**config.mk**
```make
export PLATFORM = asap7
export DESIGN_NAME = k12a_sequencer
export DESIGN_NICKNAME = d
export VERILOG_FILES = /design/src/rtl/k12a_pkg.sv /design/src/rtl/k12a_sequencer.sv
export SDC_FILE = /design/constraint.sdc
export NUM_CORES = 1
export LEC_CHECK = 0
export BUFFER_PORTS_ARGS = -buffer_cell BUFx2_ASAP7_75t_R
export CAP_MARGIN = 40
export CELL_PAD_IN_SITES_DETAIL_PLACEMENT = 0
export CELL_PAD_IN_SITES_GLOBAL_PLACEMENT = 2
export CORE_MARGIN = 1
export CORE_UTILIZATION = 35
export CORNER = BC
export CTS_CLUSTER_DIAMETER = 15
export DETAILED_ROUTE_END_ITERATION = 10
export PLACE_DENSITY = 0.82
export SLEW_MARGIN = 20
export SYNTH_ARGS = -nofsm -noshare
export SYNTH_HDL_FRONTEND = slang
export SYNTH_SLANG_ARGS = --single-unit
```
**constraint.sdc**
```tcl
# times in ps, capacitances in fF
create_clock -name clock -period 310 [get_ports clock]
set_input_delay 15.5 -clock clock [delete_from_list [all_inputs] [get_ports clock]]
set_output_delay 15.5 -clock clock [all_outputs]
set_load 10 [all_outputs]
```
**src/rtl/k12a_pkg.sv**
```systemverilog
// Shared K12A definitions: skip-register control, sequencer state and the
// opcodes the sequencer itself decodes.
package k12a_pkg;

    typedef enum logic [1:0] {
        SKIP_SEL_HOLD        = 2'd0,
        SKIP_SEL_0           = 2'd1,
        SKIP_SEL_CONDITION   = 2'd2,
        SKIP_SEL_CONDITION_N = 2'd3
    } skip_sel_t;

    typedef enum logic [1:0] {
        FETCH_HI = 2'd0,
        FETCH_LO = 2'd1,
        EXEC     = 2'd2,
        HALT     = 2'd3
    } seq_state_t;

    localparam logic [3:0] OPCODE_SKIP = 4'hE;
    localparam logic [3:0] OPCODE_HALT = 4'hF;

    // Skip-register control for an instruction that actually executes.
    function automatic skip_sel_t exec_skip_sel(input logic [15:0] instr);
        if (instr[15:12] == OPCODE_SKIP) begin
            return instr[11] ? SKIP_SEL_CONDITION_N : SKIP_SEL_CONDITION;
        end
        return SKIP_SEL_HOLD;
    endfunction

endpackage

```
**src/rtl/k12a_sequencer.sv**
```systemverilog
// K12A instruction sequencer: fetches a 16-bit instruction as two bytes,
// executes it for one cycle (or squashes it), and counts retired instructions.
module k12a_sequencer
    import k12a_pkg::*;
(
    input  logic        clock,
    input  logic        reset,
    input  logic        mem_ready,
    input  logic [7:0]  mem_rdata,
    input  logic        skip,
    output logic        mem_read,
    output logic        pc_inc,
    output logic [15:0] inst,
    output logic        exec_strobe,
    output skip_sel_t   skip_sel,
    output logic        halted,
    output logic [15:0] retired
);

    seq_state_t  state_q, state_d;
    logic [15:0] inst_q, inst_d;
    logic [15:0] retired_q, retired_d;

    assign inst    = inst_q;
    assign retired = retired_q;

    // Strobes are decoded from the current state and inputs so that a byte
    // accepted this cycle advances the PC in the same cycle.
    always_comb begin
        state_d     = state_q;
        inst_d      = inst_q;
        retired_d   = retired_q;
        mem_read    = 1'b0;
        pc_inc      = 1'b0;
        exec_strobe = 1'b0;
        skip_sel    = SKIP_SEL_HOLD;
        halted      = 1'b0;

        case (state_q)
            FETCH_HI: begin
                mem_read = 1'b1;
                if (mem_ready) begin
                    inst_d[15:8] = mem_rdata;
                    pc_inc       = 1'b1;
                    state_d      = FETCH_LO;
                end
            end
            FETCH_LO: begin
                mem_read = 1'b1;
                if (mem_ready) begin
                    inst_d[7:0] = mem_rdata;
                    pc_inc      = 1'b1;
                    state_d     = EXEC;
                end
            end
            EXEC: begin
                state_d = FETCH_HI;
                if (skip) begin
                    // Squashed: a squashed HALT must not stop the machine.
                    skip_sel = SKIP_SEL_0;
                end else begin
                    exec_strobe = 1'b1;
                    retired_d   = retired_q + 16'd1;
                    skip_sel    = exec_skip_sel(inst_q);
                    if (inst_q[15:12] == OPCODE_HALT) begin
                        state_d = HALT;
                    end
                end
            end
            HALT: begin
                halted = 1'b1;
            end
            default: begin
                state_d = FETCH_HI;
            end
        endcase
    end

    always_ff @(posedge clock) begin
        if (reset) begin
            state_q   <= FETCH_HI;
            inst_q    <= 16'h0000;
            retired_q <= 16'h0000;
        end else begin
            state_q   <= state_d;
            inst_q    <= inst_d;
            retired_q <= retired_d;
        end
    end

endmodule

```
# Yosys cells after proc, flatten, opt, wreduce, memory -nomap -nowiden
# Index checks and enable logic that the tools add are counted.
[word_totals]
mem_bits_ro = 0
mem_count = 0
ramBits = 0
regBits = 34
latchBits = 0
[op_classes]
n_mul = 0
n_bitwise = 1
mux = 19
div_mod_pow = 0
shifts = 0
reduce_logical = 7
magnitude_cmp = 0
n_addsub = 1
eq_ne = 7
[op_table]
columns = ["op", "count"]
rows = [
  ["$add 16x1->16 const B", 1],
  ["$mux 2", 8],
  ["$mux 1", 10],
  ["$eq 4x4->1 const B", 2],
  ["$pmux 2 s3", 1],
  ["$reduce_and 2->1", 3],
  ["$eq 2x2->1 const B", 2],
  ["$ne 2x2->1 const B", 2],
  ["$reduce_and 3->1", 1],
  ["$reduce_bool 3->1", 1],
  ["$eq 2x1->1 const B", 1],
  ["$logic_not 2->1", 1],
  ["$reduce_or 2->1", 1],
  ["$not 1->1", 1],
]

# Logic depth before layout (Yosys ltp)
# Gate-level depths: netlist (run 1).
[depth]
word_depth = 7
depth_mapped = 6
mapped_depth_nobuf = 4

# Worst setup path after synthesis (run 1)
# Ideal clock, no wire load.
[synth_timing]
kind = "reg-to-output"
start = "register state_q[1]"
end = "output skip_sel[1]"
required_time_ps = 294.5
arrival_ps = 192.0
path_stages_with_launch = 5
slack_ps = 102.5
cell_sequence = "DFFHQNx1 BUFx2 OR3x1 OR5x1 INVx1"
[synth_via]
elab_chain_cells = 2
[synth_rtl]
columns = ["element", "line_no", "source"]
rows = [
  ["start: declaration", "k12a_sequencer.sv:20", "seq_state_t state_q, state_d;"],
  ["start signal: assignment", "k12a_sequencer.sv:85", "state_q <= state_d;"],
  ["$eq 2x2->1", "k12a_sequencer.sv:39", "case (state_q)"],
  ["$mux 2", "k12a_sequencer.sv:39", ""],
  ["end: declaration", "k12a_sequencer.sv:15", "output skip_sel_t skip_sel,"],
]
# Every way passes these cells.

# Worst setup path in the final report (run 1)
[layout_timing]
start = "register state_q[0]"
end = "output skip_sel[1]"
# The elaborated chain is that of the path after synthesis.

==> impl_results.md, run 1 <==
- GPL Wtd Cong: 0.520
- Hold Crit Depth: 3
- Data arrival time of the critical path: 228 ps
- Hold Violations, Final: 0
- Vias per inst: 6.05
- Worst slew pin tran: 132 ps
- PnR Total Power: 379 uW
- Vias in the first global route: 1663
- Worst path cell trace: INVx1 -> OR3x1 -> OR5x1 -> INVx1 -> BUFx2
- DR vias: 1797
- Cell Pwr Density: 13000 nW/um2
- First-pass GRT wire length: 760 um
- Syn. warnings: 1
- First drt pass iteration count: 2
- Crit Path Class: register to output pin
- M3 Routed Length: 193 um
- TritonCTS clock tree: built
- Die Width: 10.2 um
- Max-cap violation count: 0
- Gr usage total: 0.0581
- Fin Hold WS: 3.69 ps
- RSZ-0062 raised after global routing: false
- Worst min path class: input port to register
- Setup TNS Final: 0 ps
- Worst EP required: 295 ps
- Die area: 103 um2
- M4 WL: 49 um
- Congestion Overflow GR: 0
- Most frequent cells in the layout: BUFx2 (65), INVx1 (39), DFFHQNx1 (34), OA211x2 (19), AO21x1 (16)
- Antenna diodes: 0
- Inserted Clock Buffers: 5
- Area contributors post-synth: DFFHQNx1 (43%), OA211x2 (9.5%), INVx1 (7.3%)
- Starting Density: 0.367
- Leakage: 16.9 nW
- DRT antenna net count: 0
- Worst-path fanout max: 15
- Crit share post-route: 0.784
- Fmax: 4110 MHz
- Depth of the worst register-to-register path: 4
- Clk sinks: 34
- Final Setup Violations: 0
- # fillers: 344
- Aggregate routed wire length: 467 um
- CTS Buffer Depth: 2
- Row count: 29
- Wire length per cell: 1.57 um
- Post-cts resize count: 0
- Fin nets: 250
- Crit path launch type: register
- Core Footprint: 63.4 um2
- Clock latency on the worst-skew pair: 38 ps
- Synthesis-to-layout area growth: 25.1%
- CTS clk-pin slew, worst paths: 24 ps
- Commonest non-fill, non-tap cell in the layout: BUFx2
- Top-area cell type share of the netlist area: 0.426
- Dominant cell type by area after synthesis: DFFHQNx1
- M2 WL: 202 um
- Critical path's most frequent cell: INVx1
- # DRC: 0
- Outcome: completed
- Register area share after synthesis: 0.426
- DP Wirelength: 348 um
- Unique cell type count in the Yosys netlist: 23
- CP endpoint kind: output pin
- Die Y: 10.2 um
- Worst IR Drop VDD: 2.21 mV
- Largest net degree at the start of global routing: 28
- Fin crit period: 243 ps
- Synthesis-stage register bit count: 34
- Slew HR: 0.588
- Syn Area/Cell: 0.127 um2
- I/O pin count: 50
- Pins Over Slew Limit: 0
- Synthesized area: 23.3 um2
- Clk_skew: 2.96 ps
- Synth Net Count: 195
- Port bufs: 49
- Crit-path slowest cell: DFFHQNx1
- Initial drt markers: 48
- Root buf cell: BUFx2
- Crit path largest cell delay: 42 ps
- H-tree depth: 2
- Share of layout cells above drive strength 1: 0.435
- Cell count after synthesis: 183
state kept, by name (all words and copies together), names as in the netlist:
name,flops
retired,16
inst,16
state_q,2
layout make-up:
type	count	area, um2	area share
Multi-Input combinational cell	98	10.6	0.365
Sequential cell	34	9.91	0.341
Timing Repair Buffer	60	4.39	0.151
Inverter	39	1.71	0.0586
Tap cell	58	1.69	0.0581
Clock buffer	8	0.787	0.0271
final timing paths:
check | startpoint | endpoint | slack (ps)
max | state_q[0] | skip_sel[1] | 67
min | reset | state_q[0] | 4
max reg2reg | retired[4] | retired[15] | 105
min reg2reg | retired[11] | retired[11] | 40
through the flow:
step | area [um2] | setup slack [ps] | utilization | std cells
2_1_floorplan | 23.3 | 102 | - | 183
3_3_place_gp | 27.6 | 111 | 0.435 | 279
3_5_place_dp | 27.6 | 110 | 0.435 | 279
4_1_cts | 29.1 | 66.1 | 0.459 | 297
5_1_grt | 29.1 | 58.2 | 0.459 | 297
6_report | 29.1 | 66.9 | 0.459 | 297
layer usage:
layer | vias to the layer above | part of all wire | track usage
M7 | - | 0 | 0
M6 | 0 | 0 | 0
M5 | 0 | 0.047 | 0.0210
M4 | 23 | 0.10 | 0.0338
M3 | 95 | 0.41 | 0.0947
M2 | 950 | 0.43 | 0.138
M1 | 729 | - | -
worst max-delay path: cells and delay by family, from the launching register on:
kind / cells / cell delay [ps]
flip-flops: 1 / 42
buffers and inverters: 3 / 69
AND/OR/NAND/NOR: 2 / 76
Yosys cell counts:
| library cell | number |
|---|---|
| AND2x2 | 3 |
| AND3x1 | 4 |
| AO21x1 | 16 |
| AOI21x1 | 5 |
| AOI221x1 | 1 |
| BUFx2 | 9 |
| BUFx3 | 1 |
| BUFx6f | 2 |
| DFFHQNx1 | 34 |
| INVx1 | 39 |
| NAND2x1 | 2 |
| NOR2x1 | 1 |
| NOR3x1 | 4 |
| OA211x2 | 19 |
| OA21x2 | 1 |
| OAI21x1 | 13 |
| OR2x2 | 8 |
| OR3x1 | 5 |
| OR3x2 | 1 |
| OR4x1 | 3 |
| OR4x2 | 1 |
| OR5x1 | 8 |
| XNOR2x2 | 3 |
report_power, final:
part	leakage (nW)	switching, mW	total (mW)	internal (mW)
clock network	0.576	0.0568	0.112	0.0552
registers	5.56	0.00468	0.181	0.176
logic	10.8	0.0550	0.0864	0.0313
logic make-up (layout without fill, tap and decap cells):
family	after synthesis	in the layout	synth area share
AOI/OAI and AO/OA	55	55	0.259
and+or+nand+nor	40	40	0.177
DFF	34	34	0.426
buffers and inverters	51	107	0.118
xor gates and xnor gates	3	3	0.0207
what timing repair did:
item | 4_1_cts | 5_1_grt
hold endpoints to repair | 20 | 0
hold buffers | 10 | 0
setup buffers | 0 | 0
Note: power is estimated with default switching activity, not from simulation.
==> run 2, diff against run 1 <==
Settings changed: CORE_UTILIZATION 35 to 30, PLACE_DENSITY 0.82 to 0.75.
Clock period 310 ps to 200 ps, I/O delays scaled along.
==> run 2 against run 1 <==
  * First-iteration DRC count is 44% lower
  * Die area increased by 13%
  * Via count is essentially flat
  * Count of clock-buffer cells in the layout is the same
  * Clock power grew 55%
  * Routed wire length increased by 3.4%
  * Clock skew is 0.31 ps lower
  * Critical path depth is the same
  * Register-to-register slack got worse by 93 ps
  * Largest cell class unchanged
==> impl_results.md, run 2 (same netlist as run 1, synthesis figures left out) <==
- Outcome: completed
- Most frequent cells in the layout: BUFx2 (66), INVx1 (38), DFFHQNx1 (33), OA211x2 (19), AO21x1 (16)
- TritonCTS clock tree: built
- Wire length per cell: 1.53 um
- DP Wirelength: 369 um
- Worst IR Drop VDD: 4.03 mV
- Vias per inst: 5.69
- Congestion Overflow GR: 0
- Die Width: 10.8 um
- Core Footprint: 75.6 um2
- Worst EP required: 190 ps
- Crit share post-route: 0.964
- Die area: 117 um2
- Leakage: 18.4 nW
- Stages on the worst setup path: 5
- Crit path launch type: register
- Data arrival time of the critical path: 183 ps
- First drt pass iteration count: 3
- Die Y: 10.8 um
- Share of layout cells above drive strength 1: 0.476
- RSZ-0062 raised after global routing: false
- Setup slack, reg-to-reg: 12 ps
- Port bufs: 49
- Fmax: 5190 MHz
- Synthesis-to-layout area growth: 30.8%
- Row count: 32
- Fin nets: 263
- Pins Over Slew Limit: 0
- Largest net degree at the start of global routing: 17
- Final Instance Area: 30.4 um2
- Aggregate routed wire length: 483 um
- Worst path top cell family by delay: simple AND/OR/NAND/NOR gates
- # DRC: 0
- Critical Path Start: state_q[0]
- First-pass GRT wire length: 802 um
- Clk_skew: 2.65 ps
- Crit path largest cell delay: 44 ps
- DR vias: 1798
- End of the critical path: skip_sel[1]
- Setup slack at placement: 13.7 ps
- Fin Hold WS: 1.44 ps
- Worst-path fanout max: 5
- Crit-path slowest cell: DFFHQNx1
- Worst path cell trace: INVx2 -> OR3x2 -> OR5x1 -> INVx1 -> BUFx3
- H-tree depth: 2
- CTS Buffer Depth: 2
- Initial drt markers: 27
- Fin crit period: 193 ps
- Max-cap violation count: 0
- Final worst slack: 7.19 ps
- Worst min path class: input port to register
- Hold path start: mem_ready
- Cell Pwr Density: 19500 nW/um2
- # fillers: 413
- Setup TNS Final: 0 ps
- Gr usage total: 0.0547
- Hold Violations, Final: 0
- Inserted Clock Buffers: 5
- Depth of the worst register-to-register path: 4
- Starting Density: 0.308
- Vias in the first global route: 1791
- I/O pin count: 50
- Worst slew pin tran: 53.8 ps
- Clk sinks: 34
- GPL Wtd Cong: 0.523
- R2R Path End: retired[13]
- Reg2reg start: retired[6]
- CP endpoint kind: output pin
- CTS clk-pin slew, worst paths: 24 ps
- Crit Path Class: register to output pin
- Slew HR: 0.832
- Commonest non-fill, non-tap cell in the layout: BUFx2
- Antenna diodes: 0
- DRT antenna net count: 0
- Dpl cell area: 28.6 um2
- Clock latency on the worst-skew pair: 38 ps
- Root buf cell: BUFx2
- WP buf/inv: 3
- Final Setup Violations: 0
==> run 2: changes by cell type in the layout (fill, tap and decap cells not counted) <==
cell      delta
BUFx2        +1
BUFx3       +12
DFFHQNx1     -1
DFFHQNx2     +1
INVx1        -1
INVx2        +1
OR3x1        -1
OR3x2        +1
==> run 2: routing by layer <==
layer	wire (um)	vias up	share of wire	GRT usage
M7	0	-	0	0
M6	0	0	0	0
M5	16	0	0.033	0.0200
M4	51	22	0.11	0.0317
M3	205	93	0.42	0.0953
M2	210	928	0.43	0.123
M1	-	755	-	-
==> run 2: worst reg2reg max path: stages (launching register included) <==
cell and delay, ps:
DFFHQNx1 46, OR3x2 33, OR4x2 51, OR5x1 42
OAI21x1 7
==> run 2: layout make-up <==
class / count / area [um2] / share of cell area
Multi-Input combinational cell: 98 / 10.6 / 0.349
Sequential cell: 34 / 9.93 / 0.326
Timing Repair Buffer: 73 / 5.51 / 0.181
Tap cell: 64 / 1.87 / 0.0613
Inverter: 39 / 1.72 / 0.0565
Clock buffer: 8 / 0.787 / 0.0259
==> run 2: how the worst min path moves through the flow <==
stage                            end  slack [ps]  depth (start not counted)
final                     state_q[1]           1                          4
after global routing      state_q[1]         0.7                          4
after CTS                 state_q[1]         0.9                          4
after detailed placement  state_q[0]          29                          2
after global placement    state_q[0]          30                          2
after floorplan           state_q[1]          18                          2
==> run 2: repair_timing <==
item / CTS / global route
hold buffers: 12 / 0
setup buffers: 2 / 0
setup endpoints to repair: 1 / 0
gates resized for setup: 3 / 0
hold endpoints to repair: 20 / 0
==> run 2: report_power, final <==
part | internal [mW] | leakage (nW) | switching (mW) | total, mW
logic | 0.0530 | 12.2 | 0.0874 | 0.140
registers | 0.273 | 5.60 | 0.00647 | 0.280
clock network | 0.0857 | 0.576 | 0.0888 | 0.174
total | 0.412 | 18.4 | 0.183 | 0.594
==> run 2: per-stage QoR <==
step	util	std cells	total power, mW
6_report	0.403	316	0.594
5_1_grt	0.403	316	0.611
4_1_cts	0.403	316	0.598
3_5_place_dp	0.378	294	0.424
3_3_place_gp	0.378	294	0.424
2_1_floorplan	-	183	0.396
==> run 3, diff against run 2 <==
==> constraint.sdc (replaced) <==
# times in ps, capacitances in fF
create_clock -name clock -period 200 [get_ports clock]
set_input_delay 30 -clock clock [delete_from_list [all_inputs] [get_ports clock]]
set_output_delay 30 -clock clock [all_outputs]
set_load 10 [all_outputs]
==> run 3 against run 2 <==
  * Clock power hardly changed
  * Core utilization is 0.58 points lower
  * First-iteration DRC count is 140% higher
  * Critical endpoint unchanged
  * Highest routed layer unchanged
==> impl_results.md, run 3 (same netlist as run 1, synthesis figures left out) <==
- Gr usage total: 0.0534
- GPL Wtd Cong: 0.518
- Setup slack, reg-to-reg: 12 ps
- Crit Path Class: register to output pin
- Vias per inst: 5.82
- Core Footprint: 75.6 um2
- Inserted Clock Buffers: 5
- Synthesis-to-layout area growth: 28.9%
- Data arrival time of the critical path: 169 ps
- Clk sinks: 34
- Non-Filler Instances: 307
- Worst-path fanout max: 2
- First-pass GRT wire length: 785 um
- Crit path largest cell delay: 44 ps
- # DRC: 0
- Max-cap violation count: 0
- Antenna diodes: 0
- Die area: 117 um2
- Crit path launch type: register
- Cell Pwr Density: 19800 nW/um2
- Worst min path class: input port to register
- CTS clk-pin slew, worst paths: 24 ps
- Pins Over Slew Limit: 0
- CTS Buffer Depth: 2
- Starting Density: 0.308
- DP Wirelength: 365 um
- RSZ-0062 raised after global routing: true
- Commonest non-fill, non-tap cell in the layout: BUFx2
- M4 WL: 46 um
- Initial drt markers: 65
- Clock latency on the worst-skew pair: 38 ps
- Row count: 32
- M2 WL: 200 um
- CP endpoint kind: output pin
- Die Width: 10.8 um
- I/O pin count: 50
- TritonCTS clock tree: built
- Cts hold-fix bufs: 0
- Worst path cell trace: INVx2 -> OR3x1 -> OR5x1 -> INVx3 -> BUFx6f
- Clk_skew: 3.05 ps
- PnR Total Power: 593 uW
- Placed instance count: 295
- Final worst slack: 0.846 ps
- Most frequent cells in the layout: BUFx2 (52), INVx1 (36), DFFHQNx1 (33), OA211x2 (19)
- Hold Violations, Final: 0
- Largest net degree at the start of global routing: 28
- M3 Routed Length: 222 um
- Congestion Overflow GR: 0
- DRT antenna net count: 0
- Stages on the worst setup path: 5
- Outcome: completed
- Slew HR: 0.829
- Crit-path slowest cell: DFFHQNx1
- Final Setup Violations: 0
- Crit share post-route: 0.996
- Vias in the first global route: 1750
- Fin crit period: 199 ps
- Worst path top cell family by delay: simple AND/OR/NAND/NOR gates
- Die Y: 10.8 um
- Worst IR Drop VDD: 3.23 mV
- Setup slack at placement: 14.4 ps
- Depth of the worst register-to-register path: 4
- Worst EP required: 170 ps
- Aggregate routed wire length: 492 um
- Wire length per cell: 1.60 um
- Fin nets: 254
- Leakage: 18.6 nW
- First drt pass iteration count: 4
- Share of layout cells above drive strength 1: 0.461
- Root buf cell: BUFx2
- Fmax: 5020 MHz
- WP buf/inv: 3
- Hold Crit Depth: 2
- DR vias: 1787
- Port bufs: 49
- H-tree depth: 2
- Worst slew pin tran: 54.6 ps
[run 3: cell types whose count changed in the layout (fill, tap and decap cells not counted), moves of 2 or more]
cell	change
BUFx2	-14
BUFx3	+3
BUFx6f	+2
INVx1	-2
[run 3: path summary, 6_finish.rpt]
path / from / endpoint
hold reg to reg: retired[6] / retired[6]
setup / recovery: state_q[0] / skip_sel[1]
hold / removal: reset / state_q[0]
setup reg to reg: retired[6] / retired[13]
[run 3: per-stage QoR]
stage / area, um2 / util / hold slack (ps) / TNS (ps)
global route: 30.0 / 0.397 / 5.48 / -7.95
global placement: 28.7 / 0.379 / 38.3 / 0
CTS: 29.9 / 0.395 / 6.52 / -0.329
floorplan: 23.3 / - / 37.5 / 0
finish: 30.0 / 0.397 / 6.51 / 0
detailed placement: 28.7 / 0.379 / 39.4 / 0
[run 3: layout make-up]
cell class,instances,area [um2]
inverter,39,1.76
sequential,34,9.93
multi-input combinational,98,10.6
timing repair buffer,64,5.04
tap,64,1.87
clock buffer,8,0.787
fill,429,45.6
[run 3: layer usage]
layer,share of wire,GRT usage,up-vias
M1,-,-,737
M2,0.41,0.115,939
M3,0.45,0.0999,83
M4,0.093,0.0275,28
M5,0.045,0.0204,0
M6,0,0,0
M7,0,0,-
[run 3: power by group]
part	total [mW]	internal, mW	switching, mW	leakage [nW]
Clock	0.175	0.0856	0.0892	0.576
Combinational	0.138	0.0514	0.0869	12.4
Sequential	0.280	0.273	0.00662	5.60
[run 3: timing repair]
| action | in CTS | in global routing |
|---|---|---|
| setup buffers | 3 | 1 |
| cloned | 0 | 0 |
| pin swaps | 2 | 1 |
| resized for setup | 7 | 2 |
| setup endpoints to repair | 3 | 3 |
